`src/rtl/csa_resolve_adder.sv`:
```
// rtl/csa_resolve_adder.sv - two-stage carry-propagate resolver for 4:2 compressor sum/carry vectors
module csa_resolve_adder #(
    parameter int WIDTH     = 48,
    parameter int TAG_WIDTH = 4
) (
    input  logic                 clk_i,
    input  logic                 rst_ni,
    input  logic                 flush_i,
    input  logic                 in_valid_i,
    output logic                 in_ready_o,
    input  logic [WIDTH-1:0]     sum_i,
    input  logic [WIDTH-1:0]     carry_i,
    input  logic                 cin_i,
    input  logic [TAG_WIDTH-1:0] tag_i,
    output logic                 out_valid_o,
    input  logic                 out_ready_i,
    output logic [WIDTH-1:0]     res_o,
    output logic                 cout_o,
    output logic [TAG_WIDTH-1:0] tag_o
);
    localparam int LO = WIDTH / 2;
    localparam int HI = WIDTH - LO;

    logic                 s1_valid;
    logic [LO-1:0]        s1_lo;
    logic                 s1_clo;
    logic [HI-1:0]        s1_sum_hi;
    logic [HI:0]          s1_carry_hi;
    logic [TAG_WIDTH-1:0] s1_tag;

    logic        s2_accept;
    logic        s1_advance;
    logic        in_accept;
    logic [LO:0] lo_total;
    logic [HI:0] hi_total;

    assign s2_accept  = !out_valid_o || out_ready_i;
    assign s1_advance = s1_valid && s2_accept;
    assign in_ready_o = !s1_valid || s2_accept;
    assign in_accept  = in_valid_i && in_ready_o;

    // carry_i is one bit left of sum_i, so cin fills the vacated LSB slot
    assign lo_total = {1'b0, sum_i[LO-1:0]} + {1'b0, carry_i[LO-2:0], cin_i};
    // bit HI is cout; the final carry (weight 2^(WIDTH+1)) falls off the top
    assign hi_total = {1'b0, s1_sum_hi} + s1_carry_hi + {{HI{1'b0}}, s1_clo};

    always_ff @(posedge clk_i or negedge rst_ni) begin
        if (!rst_ni) begin
            s1_valid    <= 1'b0;
            s1_lo       <= '0;
            s1_clo      <= 1'b0;
            s1_sum_hi   <= '0;
            s1_carry_hi <= '0;
            s1_tag      <= '0;
        end else begin
            if (flush_i) begin
                s1_valid <= 1'b0;
            end else if (in_accept) begin
                s1_valid <= 1'b1;
            end else if (s1_advance) begin
                s1_valid <= 1'b0;
            end
            if (in_accept) begin
                s1_lo       <= lo_total[LO-1:0];
                s1_clo      <= lo_total[LO];
                s1_sum_hi   <= sum_i[WIDTH-1:LO];
                s1_carry_hi <= carry_i[WIDTH-1:LO-1];
                s1_tag      <= tag_i;
            end
        end
    end

    always_ff @(posedge clk_i or negedge rst_ni) begin
        if (!rst_ni) begin
            out_valid_o <= 1'b0;
            res_o       <= '0;
            cout_o      <= 1'b0;
            tag_o       <= '0;
        end else begin
            if (flush_i) begin
                out_valid_o <= 1'b0;
            end else if (s1_advance) begin
                out_valid_o <= 1'b1;
            end else if (s2_accept) begin
                out_valid_o <= 1'b0;
            end
            if (s1_advance) begin
                res_o  <= {hi_total[HI-1:0], s1_lo};
                cout_o <= hi_total[HI];
                tag_o  <= s1_tag;
            end
        end
    end
endmodule

```
`config.mk`:
```
export PLATFORM = asap7
export DESIGN_NAME = csa_resolve_adder
export DESIGN_NICKNAME = d
export VERILOG_FILES = /design/src/rtl/csa_resolve_adder.sv
export SDC_FILE = /design/constraint.sdc
export NUM_CORES = 1
export LEC_CHECK = 0
export BUFFER_PORTS_ARGS = -buffer_cell BUFx2_ASAP7_75t_R
export CAP_MARGIN = 20
export CORE_MARGIN = 1.5
export CORE_UTILIZATION = 47
export CORNER = BC
export DETAILED_ROUTE_END_ITERATION = 7
export GPL_ROUTABILITY_DRIVEN = 0
export PLACE_DENSITY = 0.82
export SYNTH_ARGS = -nofsm -noshare
export SYNTH_HDL_FRONTEND = slang
export SYNTH_SLANG_ARGS = --single-unit
```
`constraint.sdc`:
```
# times in ps, capacitances in fF
create_clock -name clk_i -period 285 [get_ports clk_i]
set_input_delay 42.75 -clock clk_i [delete_from_list [all_inputs] [get_ports clk_i]]
set_output_delay 42.75 -clock clk_i [all_outputs]
set_load 1 [all_outputs]
```
`asap7_excerpts/config.mk`:
```
# From asap7/config.mk (excerpt)
# The design's config.mk overrides what is set with ?=.
export DONT_USE_CELLS          = *x1p*_ASAP7* *xp*_ASAP7*
export DONT_USE_CELLS          += SDF* ICG*
export IO_PLACER_H             ?= M4
export IO_PLACER_V             ?= M5
export MIN_ROUTING_LAYER       ?= M2
export MIN_CLK_ROUTING_LAYER   ?= M4
export MAX_ROUTING_LAYER       ?= M7
```
`asap7_excerpts/tech.lef`:
```
# From asap7/lef/asap7_tech_1x_201209.lef (excerpt)
LAYER M2
  TYPE ROUTING ;
  DIRECTION HORIZONTAL ;
  WIDTH 0.018 ;
  PITCH 0.045 0.036 ;
END M2
LAYER M3
  TYPE ROUTING ;
  DIRECTION VERTICAL ;
  PITCH 0.036 ;
  WIDTH 0.018 ;
END M3
LAYER M4
  TYPE ROUTING ;
  DIRECTION HORIZONTAL ;
  PITCH 0.048 ;
  WIDTH 0.024 ;
END M4
LAYER M5
  TYPE ROUTING ;
  DIRECTION VERTICAL ;
  PITCH 0.048 ;
  WIDTH 0.024 ;
END M5
LAYER M6
  TYPE ROUTING ;
  DIRECTION HORIZONTAL ;
  PITCH 0.064 ;
  WIDTH 0.032 ;
END M6
LAYER M7
  TYPE ROUTING ;
  DIRECTION VERTICAL ;
  PITCH 0.064 ;
  WIDTH 0.032 ;
  TYPE ROUTING ;
  DIRECTION VERTICAL ;
END M7
# From asap7/lef/asap7sc7p5t_28_R_1x_220121a.lef (excerpt)
SITE asap7sc7p5t
  CLASS CORE ;
  SIZE 0.054 BY 0.270 ;
END asap7sc7p5t
```
`asap7_excerpts/setRC.tcl`:
```
# From asap7/setRC.tcl (excerpt)
# Resistance in kohm and capacitance in fF, per um of wire. Final timing uses extracted values instead.
set_layer_rc -layer M2 -resistance 4.62311E-02 -capacitance 1.84542E-01
set_layer_rc -layer M3 -resistance 3.63251E-02 -capacitance 1.53955E-01
set_layer_rc -layer M4 -resistance 2.03083E-02 -capacitance 1.89434E-01
set_layer_rc -layer M5 -resistance 1.93005E-02 -capacitance 1.71593E-01
set_layer_rc -layer M6 -resistance 1.18619E-02 -capacitance 1.76146E-01
set_layer_rc -layer M7 -resistance 1.25311E-02 -capacitance 1.47030E-01
set_wire_rc -signal -resistance 3.23151E-02 -capacitance 1.73323E-01
set_wire_rc -clock -resistance 5.13971E-02 -capacitance 1.44549E-01
```
`asap7_excerpts/cells.lib`:
```
/* Parts of the Liberty data used for synthesis and timing (excerpt, values as in the source). It
   holds, for a selection of cell families, the type with the most instances after synthesis of run
   1. Some cells of the worst setup path after layout of run 1 are included. Delay tables are given
   for some arcs of that path, cut to the rows and columns near its slews and loads. Where several
   tables fit an arc's edges, the slowest sets its delay; tables that set no delay on this path are
   left out. The other tables are samples, cut to their first index points. All files have the units
   and conditions of the first. Everything else is left out. */
/* asap7/lib/NLDM/asap7sc7p5t_AO_RVT_FF_nldm_211120.lib.gz */
library (asap7sc7p5t_AO_RVT_FF_nldm_211120) {
  delay_model : table_lookup;
  capacitive_load_unit (1,ff);
  leakage_power_unit : "1pW";
  time_unit : "1ps";
  voltage_unit : "1V";
  nom_temperature : 0;
  nom_voltage : 0.77;
  operating_conditions (PVT_0P77V_0C) {
    process : 1;
    temperature : 0;
    voltage : 0.77;
  }
  cell (AO21x1_ASAP7_75t_R) {
    area : 0.08748;
    leakage_power () {
      value : 82.0151;
    }
    pin (Y) {
      direction : output;
      function : "(A1 * A2) + (B)";
    }
    pin (A1) {
      direction : input;
      capacitance : 0.620008;
    }
    pin (A2) {
      direction : input;
      capacitance : 0.634173;
    }
    pin (B) {
      direction : input;
      capacitance : 0.634463;
    }
  }
}
/* asap7/lib/NLDM/asap7sc7p5t_INVBUF_RVT_FF_nldm_220122.lib.gz */
library (asap7sc7p5t_INVBUF_RVT_FF_nldm_211120) {
  lu_table_template (delay_template_7x7_x1) {
    variable_1 : input_net_transition;
    variable_2 : total_output_net_capacitance;
  }
  cell (INVx2_ASAP7_75t_R) {
    area : 0.05832;
    pin (Y) {
      direction : output;
      function : "!A";
      timing () {
        related_pin : "A";
        timing_sense : negative_unate;
        timing_type : combinational;
        cell_rise (delay_template_7x7_x1) {
          index_1 ("5, 10, 20");
          index_2 ("1.44, 2.88, 5.76, 11.52");
          values ( \
            "4.89116, 6.83512, 10.7036, 18.2808", \
            "6.27745, 8.52927, 12.3304, 19.9639", \
            "8.25895, 11.2629, 15.8389, 23.4689" \
          );
        }
      }
    }
    pin (A) {
      direction : input;
      capacitance : 1.32045;
    }
  }
}
/* asap7/lib/NLDM/asap7sc7p5t_OA_RVT_FF_nldm_211120.lib.gz */
library (asap7sc7p5t_OA_RVT_FF_nldm_211120) {
  lu_table_template (delay_template_7x7_x1) {
    variable_1 : input_net_transition;
    variable_2 : total_output_net_capacitance;
  }
  power_lut_template (power_template_7x7_x1) {
    variable_1 : input_transition_time;
    variable_2 : total_output_net_capacitance;
  }
  cell (OA21x2_ASAP7_75t_R) {
    area : 0.10206;
    leakage_power () {
      value : 118.393;
    }
    pin (Y) {
      direction : output;
      function : "(A1 * B) + (A2 * B)";
      timing () {
        related_pin : "A2";
        timing_sense : positive_unate;
        timing_type : combinational;
        cell_rise (delay_template_7x7_x1) {
          index_1 ("5, 10");
          index_2 ("1.44, 2.88");
          values ( \
            "15.2143, 17.7537", \
            "16.5926, 19.1316" \
          );
        }
      }
      internal_power () {
        related_pin : "B";
        when : "(!A1 * A2)";
        rise_power (power_template_7x7_x1) {
          index_1 ("5, 10, 20");
          index_2 ("1.44, 2.88, 5.76");
          values ( \
            "0.2211, 0.231332, 0.242734", \
            "0.215092, 0.224645, 0.236653", \
            "0.210249, 0.217085, 0.221296" \
          );
        }
      }
    }
    pin (A1) {
      direction : input;
      capacitance : 0.618357;
    }
    pin (A2) {
      direction : input;
      capacitance : 0.64849;
    }
    pin (B) {
      direction : input;
      capacitance : 0.636321;
    }
  }
}
/* asap7/lib/NLDM/asap7sc7p5t_SIMPLE_RVT_FF_nldm_211120.lib.gz */
library (asap7sc7p5t_SIMPLE_RVT_FF_nldm_250407) {
  lu_table_template (delay_template_7x7) {
    variable_1 : input_net_transition;
    variable_2 : total_output_net_capacitance;
  }
  cell (FAx1_ASAP7_75t_R) {
    area : 0.20412;
    pin (CON) {
      direction : output;
      function : "(!A * !B) + (!A * !CI) + (!B * !CI)";
      timing () {
        related_pin : "B";
        timing_sense : negative_unate;
        timing_type : combinational;
        when : "(A * !CI)";
        cell_fall (delay_template_7x7) {
          index_1 ("5, 10, 20");
          index_2 ("0.72, 1.44, 2.88, 5.76");
          values ( \
            "12.1861, 15.2073, 21.0889, 32.6636", \
            "13.5649, 16.6264, 22.5406, 34.1489", \
            "16.4631, 19.5495, 25.5166, 37.1757" \
          );
        }
      }
    }
    pin (SN) {
      direction : output;
      function : "(A * B * !CI) + (A * !B * CI) + (!A * B * CI) + (!A * !B * !CI)";
    }
    pin (A) {
      direction : input;
      capacitance : 2.04328;
    }
    pin (B) {
      direction : input;
      capacitance : 2.24198;
    }
    pin (CI) {
      direction : input;
      capacitance : 1.65129;
    }
  }
  cell (NAND2x1_ASAP7_75t_R) {
    area : 0.08748;
    cell_leakage_power : 73.0228;
    leakage_power () {
      value : 73.0228;
    }
    pin (Y) {
      direction : output;
      function : "(!A) + (!B)";
    }
    pin (A) {
      direction : input;
      capacitance : 1.07898;
    }
    pin (B) {
      direction : input;
      capacitance : 1.08055;
    }
  }
  cell (XNOR2x2_ASAP7_75t_R) {
    area : 0.16038;
    pin (Y) {
      direction : output;
      function : "(A * B) + (!A * !B)";
      timing () {
        related_pin : "B";
        timing_sense : non_unate;
        timing_type : combinational;
        cell_rise (delay_template_7x7) {
          index_1 ("5, 10");
          index_2 ("1.44, 2.88");
          values ( \
            "20.2804, 22.5535", \
            "21.748, 24.0141" \
          );
        }
      }
    }
    pin (A) {
      direction : input;
      capacitance : 1.08224;
    }
    pin (B) {
      direction : input;
      capacitance : 1.01434;
    }
  }
}
/* asap7/lib/NLDM/asap7sc7p5t_SEQ_RVT_FF_nldm_220123.lib */
library (asap7sc7p5t_SEQ_RVT_FF_nldm_220123) {
  power_lut_template (passive_power_template_7x1) {
    variable_1 : input_transition_time;
  }
  cell (DFFASRHQNx1_ASAP7_75t_R) {
    area : 0.37908;
    leakage_power () {
      value : 190.671;
    }
    pin (QN) {
      direction : output;
      function : "IQN";
    }
    pin (CLK) {
      direction : input;
      capacitance : 0.503152;
      internal_power () {
        when : "(!D * !RESETN * !SETN * !QN)";
        rise_power (passive_power_template_7x1) {
          index_1 ("5, 10");
          values ( \
            "0.3345, 0.32966" \
          );
        }
      }
    }
    pin (D) {
      direction : input;
      capacitance : 0.623429;
    }
    pin (RESETN) {
      direction : input;
      capacitance : 0.802909;
    }
    pin (SETN) {
      direction : input;
      capacitance : 1.16446;
    }
    ff (IQN,IQNN) {
      clear : "!SETN";
      clocked_on : "CLK";
      next_state : "!D";
      preset : "!RESETN";
    }
  }
}
```
After elaboration in Yosys (flattened, before gate mapping)
Index checks and enable logic that the tools add are counted.
- register bits after elaboration: 133
- input port bits: 106
- output and inout port bits: 55
- add/sub/neg operators: 3
- mux-type cells: 6
- reductions and logical operators: 8
- operators by type and width (operator ; number):
    $add A24 B24 Y25 ; 1
    $add A24 B25 Y25 ; 1
    $add A25 B1 Y25 ; 1
    $mux W1 ; 6
    $reduce_bool A3 Y1 ; 2
    $logic_and A1 B1 Y1 ; 2
    $logic_not A1 Y1 ; 2
    $logic_or A1 B1 Y1 ; 2

Logic depth before layout (Yosys ltp)
Gate-level depths: netlist of run 1.
- depth in word-level cells: 6
- gate-level depth with buffers: 11

Worst setup path after synthesis of run 1
No wires, ideal clock.
- path type: reg2reg
- start: register s1_sum_hi[0]
- end: register res_o[44]
- data arrival time: 264.7 ps
- data required time: 279.1 ps
- path slack: 14.3 ps
- stages on the path, launching flop included: 12
- cell sequence: DFFASRHQNx1 -> INVx1 -> FAx1 -> INVx1 -> FAx1 -> MAJx2 -> MAJx2 -> OA21x2 -> OA21x2 -> OA21x2 -> OR5x1 -> OA211x2
- cells in the longest elaborated chain, start to end: 2
- RTL lines (element ; RTL line ; source):
    from (decl) ; 27 ; logic [HI-1:0] s1_sum_hi;
    from (signal assigned) ; 66 ; s1_sum_hi <= sum_i[WIDTH-1:LO];
    $add A24 B25 Y25 ; 45 ; assign hi_total = {1'b0, s1_sum_hi} + s1_carry_hi + {{HI{1'b0}}, s1_clo};
    $add A25 B1 Y25 ; 45 ;
    to (signal assigned) ; 88 ; res_o <= {hi_total[HI-1:0], s1_lo};
    to (decl) ; 17 ; output logic [WIDTH-1:0] res_o,
No other way between the ends.
A chain may end at the register's enable or synchronous reset.

Worst setup path after layout of run 1
- start: register s1_clo
- end: register res_o[36]
- cells in the longest elaborated chain, start to end: 1
- RTL lines (element ; RTL line ; source):
    from (decl) ; 26 ; logic s1_clo;
    from (signal assigned) ; 65 ; s1_clo <= lo_total[LO];
    $add A25 B1 Y25 ; 45 ;
No other way between the ends.

Cells and area after synthesis of run 1, for the excerpt's cell types
- instances and area (cell ; number ; total area (µm²)):
    DFFASRHQNx1 ; 133 ; 50.418
    OA21x2 ; 93 ; 9.492
    NAND2x1 ; 90 ; 7.873
    AO21x1 ; 84 ; 7.348
    XNOR2x2 ; 30 ; 4.811
    FAx1 ; 3 ; 0.612
    types not in the excerpt (39) ; 492 ; 50.257
    total ; 925 ; 130.812

Slew, load and delay along the final worst setup path of run 1
Extracted parasitics: loads include the wires, and delays are computed at the effective capacitance, not at the whole load.
- path type: reg2reg
- clock arrival at the launching flip-flop: 62.7 ps
- arcs (cell ; timing arc ; edges ; input wire delay (ps) ; input transition (ps) ; load capacitance (fF) ; cell delay (ps)):
    DFFASRHQNx1 ; CLK->QN ; rise->fall ; 0.0 ; 12.7 ; 1.39 ; 42.4
    INVx2 ; A->Y ; fall->rise ; 0.1 ; 18.7 ; 3.17 ; 11.3
    FAx1 ; B->CON ; rise->fall ; 0.3 ; 14.2 ; 1.61 ; 18.5
    INVx1 ; A->Y ; fall->rise ; 0.2 ; 25.8 ; 2.18 ; 15.1
    FAx1 ; A->CON ; rise->fall ; 0.2 ; 19.5 ; 2.18 ; 20.3
    MAJx2 ; B->Y ; fall->fall ; 0.2 ; 31.1 ; 1.24 ; 27.4
    MAJx2 ; C->Y ; fall->fall ; 0.1 ; 9.1 ; 1.62 ; 20.9
    OA21x2 ; A1->Y ; fall->fall ; 0.2 ; 10.0 ; 2.83 ; 20.2
    OA21x2 ; A2->Y ; fall->fall ; 0.6 ; 12.0 ; 2.15 ; 20.0
    OA21x2 ; A2->Y ; fall->fall ; 0.2 ; 10.0 ; 2.41 ; 19.9
    BUFx3 ; A->Y ; fall->fall ; 0.1 ; 10.7 ; 1.11 ; 13.6
    XNOR2x2 ; B->Y ; fall->rise ; 0.1 ; 5.3 ; 0.70 ; 19.2
    OA21x2 ; A2->Y ; rise->rise ; 0.0 ; 6.7 ; 0.72 ; 14.4
- data arrival time: 328.2 ps
- data required time: 332.5 ps
- path slack: 4.3 ps

==> results of run 1 <==
## cell usage after synthesis, types with 2 or more instances
cell type	count	area share
DFFASRHQNx1	133	0.39
OA21x2	93	0.073
NAND2x1	90	0.060
AO21x1	84	0.056
INVx1	82	0.027
NOR2x1	57	0.038
XOR2x2	52	0.064
AND2x2	37	0.025
MAJx2	37	0.037
BUFx2	33	0.018
OR2x2	33	0.022
XNOR2x2	30	0.037
AND3x1	25	0.017
OA211x2	23	0.021
OR4x1	15	0.012
AND4x1	12	0.0094
OR3x1	10	0.0067
AO221x1	9	0.010
AOI21x1	9	0.0080
OAI21x1	7	0.0062
AO211x2	5	0.0089
NAND3x1	5	0.0061
OA22x2	5	0.0056
AO31x2	3	0.0053
AO32x1	3	0.0027
FAx1	3	0.0047
OA31x2	3	0.0050
XNOR2x1	3	0.0040
AND5x1	2	0.0018
AO221x2	2	0.0025
AOI22x1	2	0.0022
BUFx6f	2	0.0022
NOR3x1	2	0.0025
OA222x2	2	0.0027
OR2x4	2	0.0018
## path summary, 6_finish.rpt
path | start | end | slack, ps | cells after the start
min reg2reg | s1_lo[0] | s1_lo[0] | 41 | 1
min | sum_i[45] | s1_sum_hi[21] | 4 | 3
max in group asynchronous | rst_ni | res_o[23] | 190 | 4
min in group asynchronous | rst_ni | s1_carry_hi[18] | 11 | 3
max | s1_clo | res_o[36] | 4 | 12
max reg2reg | s1_clo | res_o[36] | 4 | 12
## flip-flops by register name, summed over array words and instances, names as in the netlist
name,cells
s1_clo,1
tag_o,4
cout_o,1
s1_valid,1
s1_tag,4
s1_carry_hi,25
out_valid_o,1
s1_lo,24
s1_sum_hi,24
res_o,48
## metrics by stage
step            util  setup TNS, ps  std cells  total power [mW]  hold slack [ps]
2_1_floorplan      -              0       1057              1.65             25.8
3_3_place_gp   0.549              0       1314              1.85             40.6
3_5_place_dp   0.549              0       1314              1.87             41.0
4_1_cts        0.583              0       1396              2.67            0.344
5_1_grt        0.586          -2.92       1408              2.76            0.577
6_report       0.586              0       1408              2.68             3.91
## logic make-up (layout without fill, tap and decap cells)
kind of cell             count (synthesis)  count (layout)  share of synthesized area
flip-flops                             133             133                      0.385
XOR/XNOR                                86              86                      0.106
AO/OA/AOI/OAI                          252             252                      0.211
adder cells (fa/ha/maj)                 40              40                     0.0418
buffers and inverters                  118             347                     0.0487
other                                    1             133                   0.000334
AND/OR/NAND/NOR                        295             295                      0.207
## critical path, delay by kind of cell (launching register included)
family | cells | cell delay, ps
flops | 1 | 42
fa+ha+maj | 4 | 87
xor+xnor | 1 | 19
compound gates | 4 | 74
buf+inv | 3 | 40
## layout make-up
class | count | area, um^2 | area share
Timing Repair Buffer | 233 | 17.6 | 0.109
Tie cell | 133 | 5.82 | 0.0362
Sequential cell | 133 | 50.4 | 0.314
Clock inverter | 8 | 0.700 | 0.00436
Clock buffer | 24 | 4.88 | 0.0304
Inverter | 82 | 3.60 | 0.0224
Multi-Input combinational cell | 673 | 74.0 | 0.461
Tap cell | 122 | 3.56 | 0.0222
## power breakdown
part | total (mW) | switching (mW) | internal (mW)
sequential | 0.899 | 0.110 | 0.789
combinational | 0.983 | 0.430 | 0.553
clock | 0.796 | 0.300 | 0.496
## metal layers
metal | routed length, um | track usage | up-vias
M1 | - | - | 3696
M2 | 984 | 0.185 | 5279
M3 | 1380 | 0.183 | 520
M4 | 261 | 0.0255 | 114
M5 | 120 | 0.0284 | 0
M6 | 0 | 0 | 0
M7 | 0 | 0 | -
## timing repair
| item | CTS | global route |
|---|---|---|
| setup buffers | 0 | 8 |
| hold endpoints to repair | 78 | 9 |
| hold buffers | 50 | 4 |
| resized for setup | 0 | 1 |
| endpoints found under the setup margin | 0 | 1 |
==> impl_metrics.ini, run 1 <==
[setup_path]
cpMaxStageDelayCell = DFFASRHQNx1
critPathArrivalTime_ps = 328
cp_max_fo = 3
end_kind = flip-flop
slowest_delay_ps = 42
path_cells = INVx2 -> FAx1 -> INVx1 -> FAx1 -> MAJx2 -> MAJx2 -> OA21x2 -> OA21x2 -> OA21x2 -> BUFx3 -> XNOR2x2 -> OA21x2
path_common_cell = OA21x2
worstPathRequired_ps = 332
critPathLaunchType = flip-flop
path_class = flip-flop to flip-flop

[detailed_routing]
ant_nets = 0
route.detailed.drc = 0
drt_wl_total_mm = 2.75
drt-initial-drc-count = 267
num_vias = 9609
route.detailed.wl_per_inst_um = 1.95
dr.pass1.iters = 4
viasPerCell = 6.82

[cells_and_area]
final_common_cell = BUFx2
layout_common_cells = BUFx2, DFFASRHQNx1, TIEHIx1
diodes = 0
nets = 1382
fillers = 1397
drive_gt1_frac = 0.466
syn_to_final_growth_pct = 22.8
final_area_um2 = 161

[cts]
cts_made_buffers = 17
htreeDepth = 4
clkTransAtPathRegs_ps = 13
cts_sinks = 133
clock_latency_ps = 62
clockBufferDepth = 2
cts_root_buf = BUFx4
tritoncts = done

[grt]
grt_pass1_wl_mm = 4.41
gr-total-overflow = 0
track_usage = 0.0864
grt_pass1_vias = 9085
grt_max_degree = 51

[sta]
final_max_slew_viol_count = 0
max_freq_mhz = 3560
relSlewSlack = 0.672
finalCriticalPeriod_ps = 281
setup_viol = 0
worst_pin_slew_ps = 105
fin_crit_sh = 0.985
hold_viol_final = 0
worst_slack_ps = 4.31
clock_skew_ps = 3.43

[floorplanning]
die_w_um = 19.7
design.core.area_um2 = 274
die_area_um2 = 387
num_rows = 61
start_util = 0.478
die_h_um = 19.7
io_pins = 161

[synthesis]
synth.avg_cell_area_um2 = 0.141
syn_area_um2 = 131
yosysSeqAreaShare = 0.385
ys_ff_latch = 133
yosys.cell_types.count = 45
async_flop_share = 1.00
synth_flop_cell = DFFASRHQNx1
ys_warn_count = 1
synthCells = 925

[hold_path]
hp-class = primary input to flip-flop

[power_and_ir_drop]
p_leak_nw = 90.4
power.density_nw_per_um2 = 16700
irDropWorstVdd_v = 0.00884

[run]
maxCapViolations = 0

[placement]
hpwl_mm = 2.12
pre_cts_ws_ps = 4.58
placed_cell_area_um2 = 150
io_buffers = 160

[status]
status = complete, no violations
Power figures use the tool's default switching activity.
==> run 2: changes to the inputs <==
Settings changed: ABC_AREA from default to 1, PLACE_DENSITY 0.82 to 0.81.
==> run 2 against run 1 <==
Synthesized cell count up 16%. Sequential power shrank 4.4%. First-iteration DRC count is 30% lower. Worst setup slack better by 20 ps. Sequential share of layout area decreased by 1.7 points. Critical endpoint is now res_o[40]. Largest power group unchanged.
==> impl_metrics.ini, run 2 <==
[sta]
clock_skew_ps = 3.83
final_max_slew_viol_count = 0
hold_viol_final = 0
setup_viol = 0
relSlewSlack = 0.593
fin_crit_sh = 0.916
worst_pin_slew_ps = 130
finalCriticalPeriod_ps = 261
max_freq_mhz = 3830
hold_ws_ps = 0.0257
rsz0062_at_grt = no
tns_ps = 0

[cts]
htreeDepth = 4
cts_sinks = 133
cts_setup_buffers = 0
cts_made_buffers = 17
tritoncts = done
clkTransAtPathRegs_ps = 14
clock_latency_ps = 64
cts_root_buf = BUFx4
clockBufferDepth = 2

[floorplanning]
design.core.area_um2 = 286
start_util = 0.481
die_area_um2 = 404
num_rows = 62
die_w_um = 20.1
io_pins = 161
die_h_um = 20.1

[synthesis]
synth_most_common_cell = NOR2x1
yosys.cell_types.count = 36
async_flop_share = 1.00
ys_warn_count = 1
synth_top_cell_area_share = 0.367
synthCells = 1071
yosysTopAreaCell = DFFASRHQNx1
synth_flop_cell = DFFASRHQNx1
synth_area_leaders = DFFASRHQNx1, NOR2x1, NAND2x1
yosysSeqAreaShare = 0.367
synth_common_cells = NOR2x1, INVx1, DFFASRHQNx1, NAND2x1, AO21x1
syn_area_um2 = 137
ys_ff_latch = 133
synth.avg_cell_area_um2 = 0.128

[detailed_routing]
drt_wl_total_mm = 2.87
ant_nets = 0
drt-initial-drc-count = 186
viasPerCell = 6.28
num_vias = 9910
route.detailed.drc = 0
route.detailed.wl_per_inst_um = 1.82
dr.pass1.iters = 2

[setup_path]
rr_endpoint = res_o[40]
end_kind = flip-flop
r2r_cells = 12
cp_max_fo = 3
r2r-start = s1_clo
critPathLaunchType = flip-flop
path_class = flip-flop to flip-flop
rrSetupSlack_ps = 24
critPathArrivalTime_ps = 309
worstPathRequired_ps = 333

[cells_and_area]
nets = 1549
final_common_cell = BUFx2
syn_to_final_growth_pct = 23.5
fillers = 1420
largest_register = res_o
drive_gt1_frac = 0.315
largest_reg_flops = 48
final_area_um2 = 170
diodes = 0
largest_registers = res_o (48), s1_carry_hi (25)
post-route-util = 0.594
layout_common_cells = BUFx2, NOR2x1, INVx1

[grt]
track_usage = 0.0861
gr-total-overflow = 0
grt_pass1_vias = 9396
grt_max_degree = 66
grt_pass1_wl_mm = 4.55

[status]
status = complete, no violations

[hold_path]
hp-class = primary input to asynchronous set/reset pin

[power_and_ir_drop]
irDropWorstVdd_v = 0.00577
p_leak_nw = 87.1
finalPower_mw = 2.60
power.density_nw_per_um2 = 15300

[run]
maxCapViolations = 0

[placement]
hpwl_mm = 2.33
placed_cell_area_um2 = 158
io_buffers = 160
-- run 2: changes by cell type in the layout (fill, tap and decap cells not counted), sizes merged, moves of 12 or more --
cell,previous run,this run
OR4,16,1
AO21,84,123
AND3,25,3
OA211,23,1
MAJ,37,4
OAI21,7,55
OA21,93,40
NAND2,90,134
OR2,35,6
AOI21,9,58
NOR2,57,193
INV,90,167
AND4,12,0
-- run 2: cells by family after synthesis --
group | count (synthesis) | share of synthesized area
XOR/XNOR | 75 | 0.0883
other | 1 | 0.000318
adder cells (fa/ha/maj) | 7 | 0.00828
AO/OA/AOI/OAI | 284 | 0.213
AND/OR/NAND/NOR | 382 | 0.254
buffers and inverters | 189 | 0.0696
flip-flops | 133 | 0.367
-- run 2: repair_timing --
item,CTS,global route
hold buffers,58,16
hold endpoints to repair,78,16
gates resized for setup,0,0
-- run 2: layout make-up --
type                       count  area (um^2)  share of cell area
multi-input combinational    748         77.4               0.456
sequential                   133         50.4               0.297
timing repair buffer         248         18.8               0.111
inverter                     159         7.16              0.0422
tie                          133         5.82              0.0343
tap                          124         3.62              0.0213
clock buffer                  17         3.37              0.0199
clock inverter                15         3.08              0.0181
-- run 2: how the worst max path moves through the flow --
stage            startpoint   endpoint  cells after the start
3_3_place_gp   s1_sum_hi[0]  res_o[40]                     12
4_1_cts        s1_sum_hi[0]  res_o[40]                     12
2_1_floorplan  s1_sum_hi[0]  res_o[40]                     12
6_report             s1_clo  res_o[40]                     12
5_1_grt        s1_sum_hi[0]  res_o[40]                     12
3_5_place_dp   s1_sum_hi[0]  res_o[40]                     12
-- run 2: power by group --
part | switching (mW) | internal, mW | leakage (nW)
Clock | 0.357 | 0.377 | 4.54
Combinational | 0.528 | 0.475 | 67.1
Sequential | 0.105 | 0.754 | 15.4
Total | 0.991 | 1.61 | 87.1
-- run 2: routing by layer --
layer / vias to the layer above / wire length [um] / part of all wire / GRT usage
M1: 3937 / - / - / -
M2: 5333 / 957 / 0.33 / 0.175
M3: 517 / 1510 / 0.53 / 0.187
M4: 119 / 264 / 0.092 / 0.0267
M5: 2 / 132 / 0.046 / 0.0286
M6: 2 / 0 / 0 / 0
M7: - / 4 / 0.0014 / 0.00111
-- run 2: worst max-delay path, stage by stage (launching register included) --
cell and delay (ps):
DFFASRHQNx1 46, INVx1 12, FAx1 17, INVx1 17, FAx1 29, INVx1 17
NAND2x1 18, AOI21x1 17, AOI21x1 18, INVx1 7, AO21x1 18, XOR2x1 19
OAI21x1 9
-- run 2: metrics by stage --
step,instances,setup slack (ps)
final,1577,23.9
after global routing,1577,12.8
after CTS,1561,22.8
after detailed placement,1471,27.1
after global placement,1471,30.0
after floorplan,1203,41.1
==> run 3: changes to the inputs <==
Settings changed: CELL_PAD_IN_SITES_DETAIL_PLACEMENT from default to 1, CELL_PAD_IN_SITES_GLOBAL_PLACEMENT from default to 1, CORE_UTILIZATION 47 to 46, PLACE_DENSITY 0.81 to 0.95.
==> run 3 against run 2 <==
Sequential power is 0.6% higher. Combinational power hardly changed. Routed wire length is 19% higher. Largest cell class unchanged. Flip-flop and latch count stayed put. Utilization is 2.3 points lower. Global-route usage is 1.6 points higher. Fmax is 4.4% lower. Sequential share of layout area is 0.41 points higher. Power is 1.7% higher. Cell count is 1.1% lower. Clock-buffer cell count is 4 higher. Die area is 1.8% higher.
==> impl_metrics.ini, run 3 (same netlist as run 2, synthesis figures left out) <==
[cts]
clockBufferDepth = 2
cts_resized = 0
cts_setup_buffers = 0
clock_latency_ps = 64
cts_root_buf = BUFx4
htreeDepth = 4
clkTransAtPathRegs_ps = 13
cts_sinks = 133
tritoncts = done
cts_made_buffers = 17

[detailed_routing]
drt-initial-drc-count = 145
drt_wl_total_mm = 3.40
viasPerCell = 6.56
route.detailed.wl_per_inst_um = 2.18
ant_nets = 0
wl_m4_um = 252
num_vias = 10200
dr.pass1.iters = 4
drt-m2-wl_mm = 1.10
dr_wl_m3_mm = 1.88
route.detailed.drc = 0

[cells_and_area]
largest_reg_flops = 48
largest_registers = res_o (48), s1_carry_hi (25)
nets = 1529
layout_common_cells = BUFx2, NOR2x1, INVx1
final_common_cell = BUFx2
syn_to_final_growth_pct = 21.8
drive_gt1_frac = 0.306
largest_register = res_o
diodes = 0
fillers = 2178

[grt]
m2_usage = 0.196
grt_max_degree = 80
grt_pass1_vias = 10400
gr-total-overflow = 0
grt_pass1_wl_mm = 5.35
use_m4 = 0.0258
use_m3 = 0.236
track_usage = 0.102
grt.busiest_layer = M3

[floorplanning]
design.core.area_um2 = 293
die_w_um = 20.3
num_rows = 63
start_util = 0.469
io_pins = 161
die_area_um2 = 411
die_h_um = 20.3

[setup_path]
worst-path-stages = 12
critPathLaunchType = flip-flop
critPathArrivalTime_ps = 321
path_cells = INVx1 -> FAx1 -> INVx1 -> FAx1 -> INVx1 -> NAND2x1 -> AOI21x1 -> AOI21x1 -> INVx1 -> AO21x1 -> XOR2x1 -> OAI21x1
slowest_delay_ps = 45
path_class = flip-flop to flip-flop
cpLargestDelayFamily = compound AO/OA/AOI/OAI gates
path_common_cell = INVx1
cpMaxStageDelayCell = DFFASRHQNx1
r2r_cells = 12
worstPathRequired_ps = 333
cp_max_fo = 3
end_kind = flip-flop
cp_num_buf_inv = 4

[power_and_ir_drop]
power_frac_clock = 0.289
power.density_nw_per_um2 = 15800
p_int_mw = 1.67
finalPower_mw = 2.64
irDropWorstVdd_v = 0.00536
p_switching_uw = 974
combPwrFrac = 0.383
swShare = 0.369
p_seq_frac = 0.327
p_leak_nw = 86.3

[hold_path]
min_path_cells = 3
hp-class = primary input to flip-flop

[sta]
relSlewSlack = 0.583
hold_ws_ps = 4.02
tns_ps = 0
max_freq_mhz = 3660
worst_pin_slew_ps = 133
setup_viol = 0
rsz0062_at_grt = no
final_max_slew_viol_count = 0
fin_crit_sh = 0.959
hold_viol_final = 0
finalCriticalPeriod_ps = 273
worst_slack_ps = 11.7
clock_skew_ps = 4.90

[status]
status = complete, no violations

[placement]
hpwl_mm = 2.56
io_buffers = 160
pre_cts_ws_ps = 21.7

[run]
maxCapViolations = 0
run 3: cell types whose count changed in the layout (fill, tap and decap cells not counted), sizes merged:
cell / delta
BUF: -16
CKINVDC: -5
INV: +1
run 3: worst register-to-register path, stage delays in order, from the launching register on:
cell and delay [ps]:
DFFASRHQNx1 45, INVx1 13, FAx1 20, INVx1 19
FAx1 31, INVx1 18, NAND2x1 19, AOI21x1 17
AOI21x1 20, INVx1 9, AO21x1 19, XOR2x1 19
OAI21x1 9
run 3: area by class of cell:
type	count	area [um^2]	area share
clock buffers	21	4.24	0.0254
clock inverters	11	1.43	0.00854
inverters	159	7.16	0.0428
multi-input cells	748	77.4	0.463
flip-flops and latches	133	50.4	0.301
well taps	126	3.67	0.0220
tie cells	133	5.82	0.0348
repair buffers	228	17.1	0.102
run 3: final timing paths:
path	startpoint	endpoint	slack (ps)
min reg2reg	s1_lo[20]	s1_lo[20]	40
min in group asynchronous	rst_ni	s1_sum_hi[9]	5
min	tag_i[0]	s1_tag[0]	4
max	s1_sum_hi[0]	res_o[40]	12
max in group asynchronous	rst_ni	s1_carry_hi[5]	198
max reg2reg	s1_sum_hi[0]	res_o[40]	12
run 3: layer usage:
layer  vias to the layer above  share of wire
M6                           0              0
M2                        5684           0.32
M5                           0          0.050
M1                        3894              -
M7                           -              0
M3                         513           0.55
M4                         134          0.074
run 3: per-stage QoR:
stage               std cells   util  cell area [um^2]
global route             1559  0.571               167
detailed placement       1470  0.538               158
finish                   1559  0.571               167
floorplan                1203      -               143
global placement         1470  0.538               158
CTS                      1559  0.571               167
run 3: what timing repair did:
| action | CTS | global route |
|---|---|---|
| hold buffers | 57 | 0 |
| endpoints found under the setup margin | 0 | 0 |
| endpoints found under the hold margin | 86 | 0 |
run 3: power by group through the flow:
stage	sequential (mW)	combinational [mW]	clock [mW]
6_report	0.864	1.01	0.764
2_1_floorplan	0.854	0.774	0
3_3_place_gp	0.871	0.971	0
4_1_cts	0.864	1.01	0.768
5_1_grt	0.871	1.06	0.794
3_5_place_dp	0.874	0.986	0
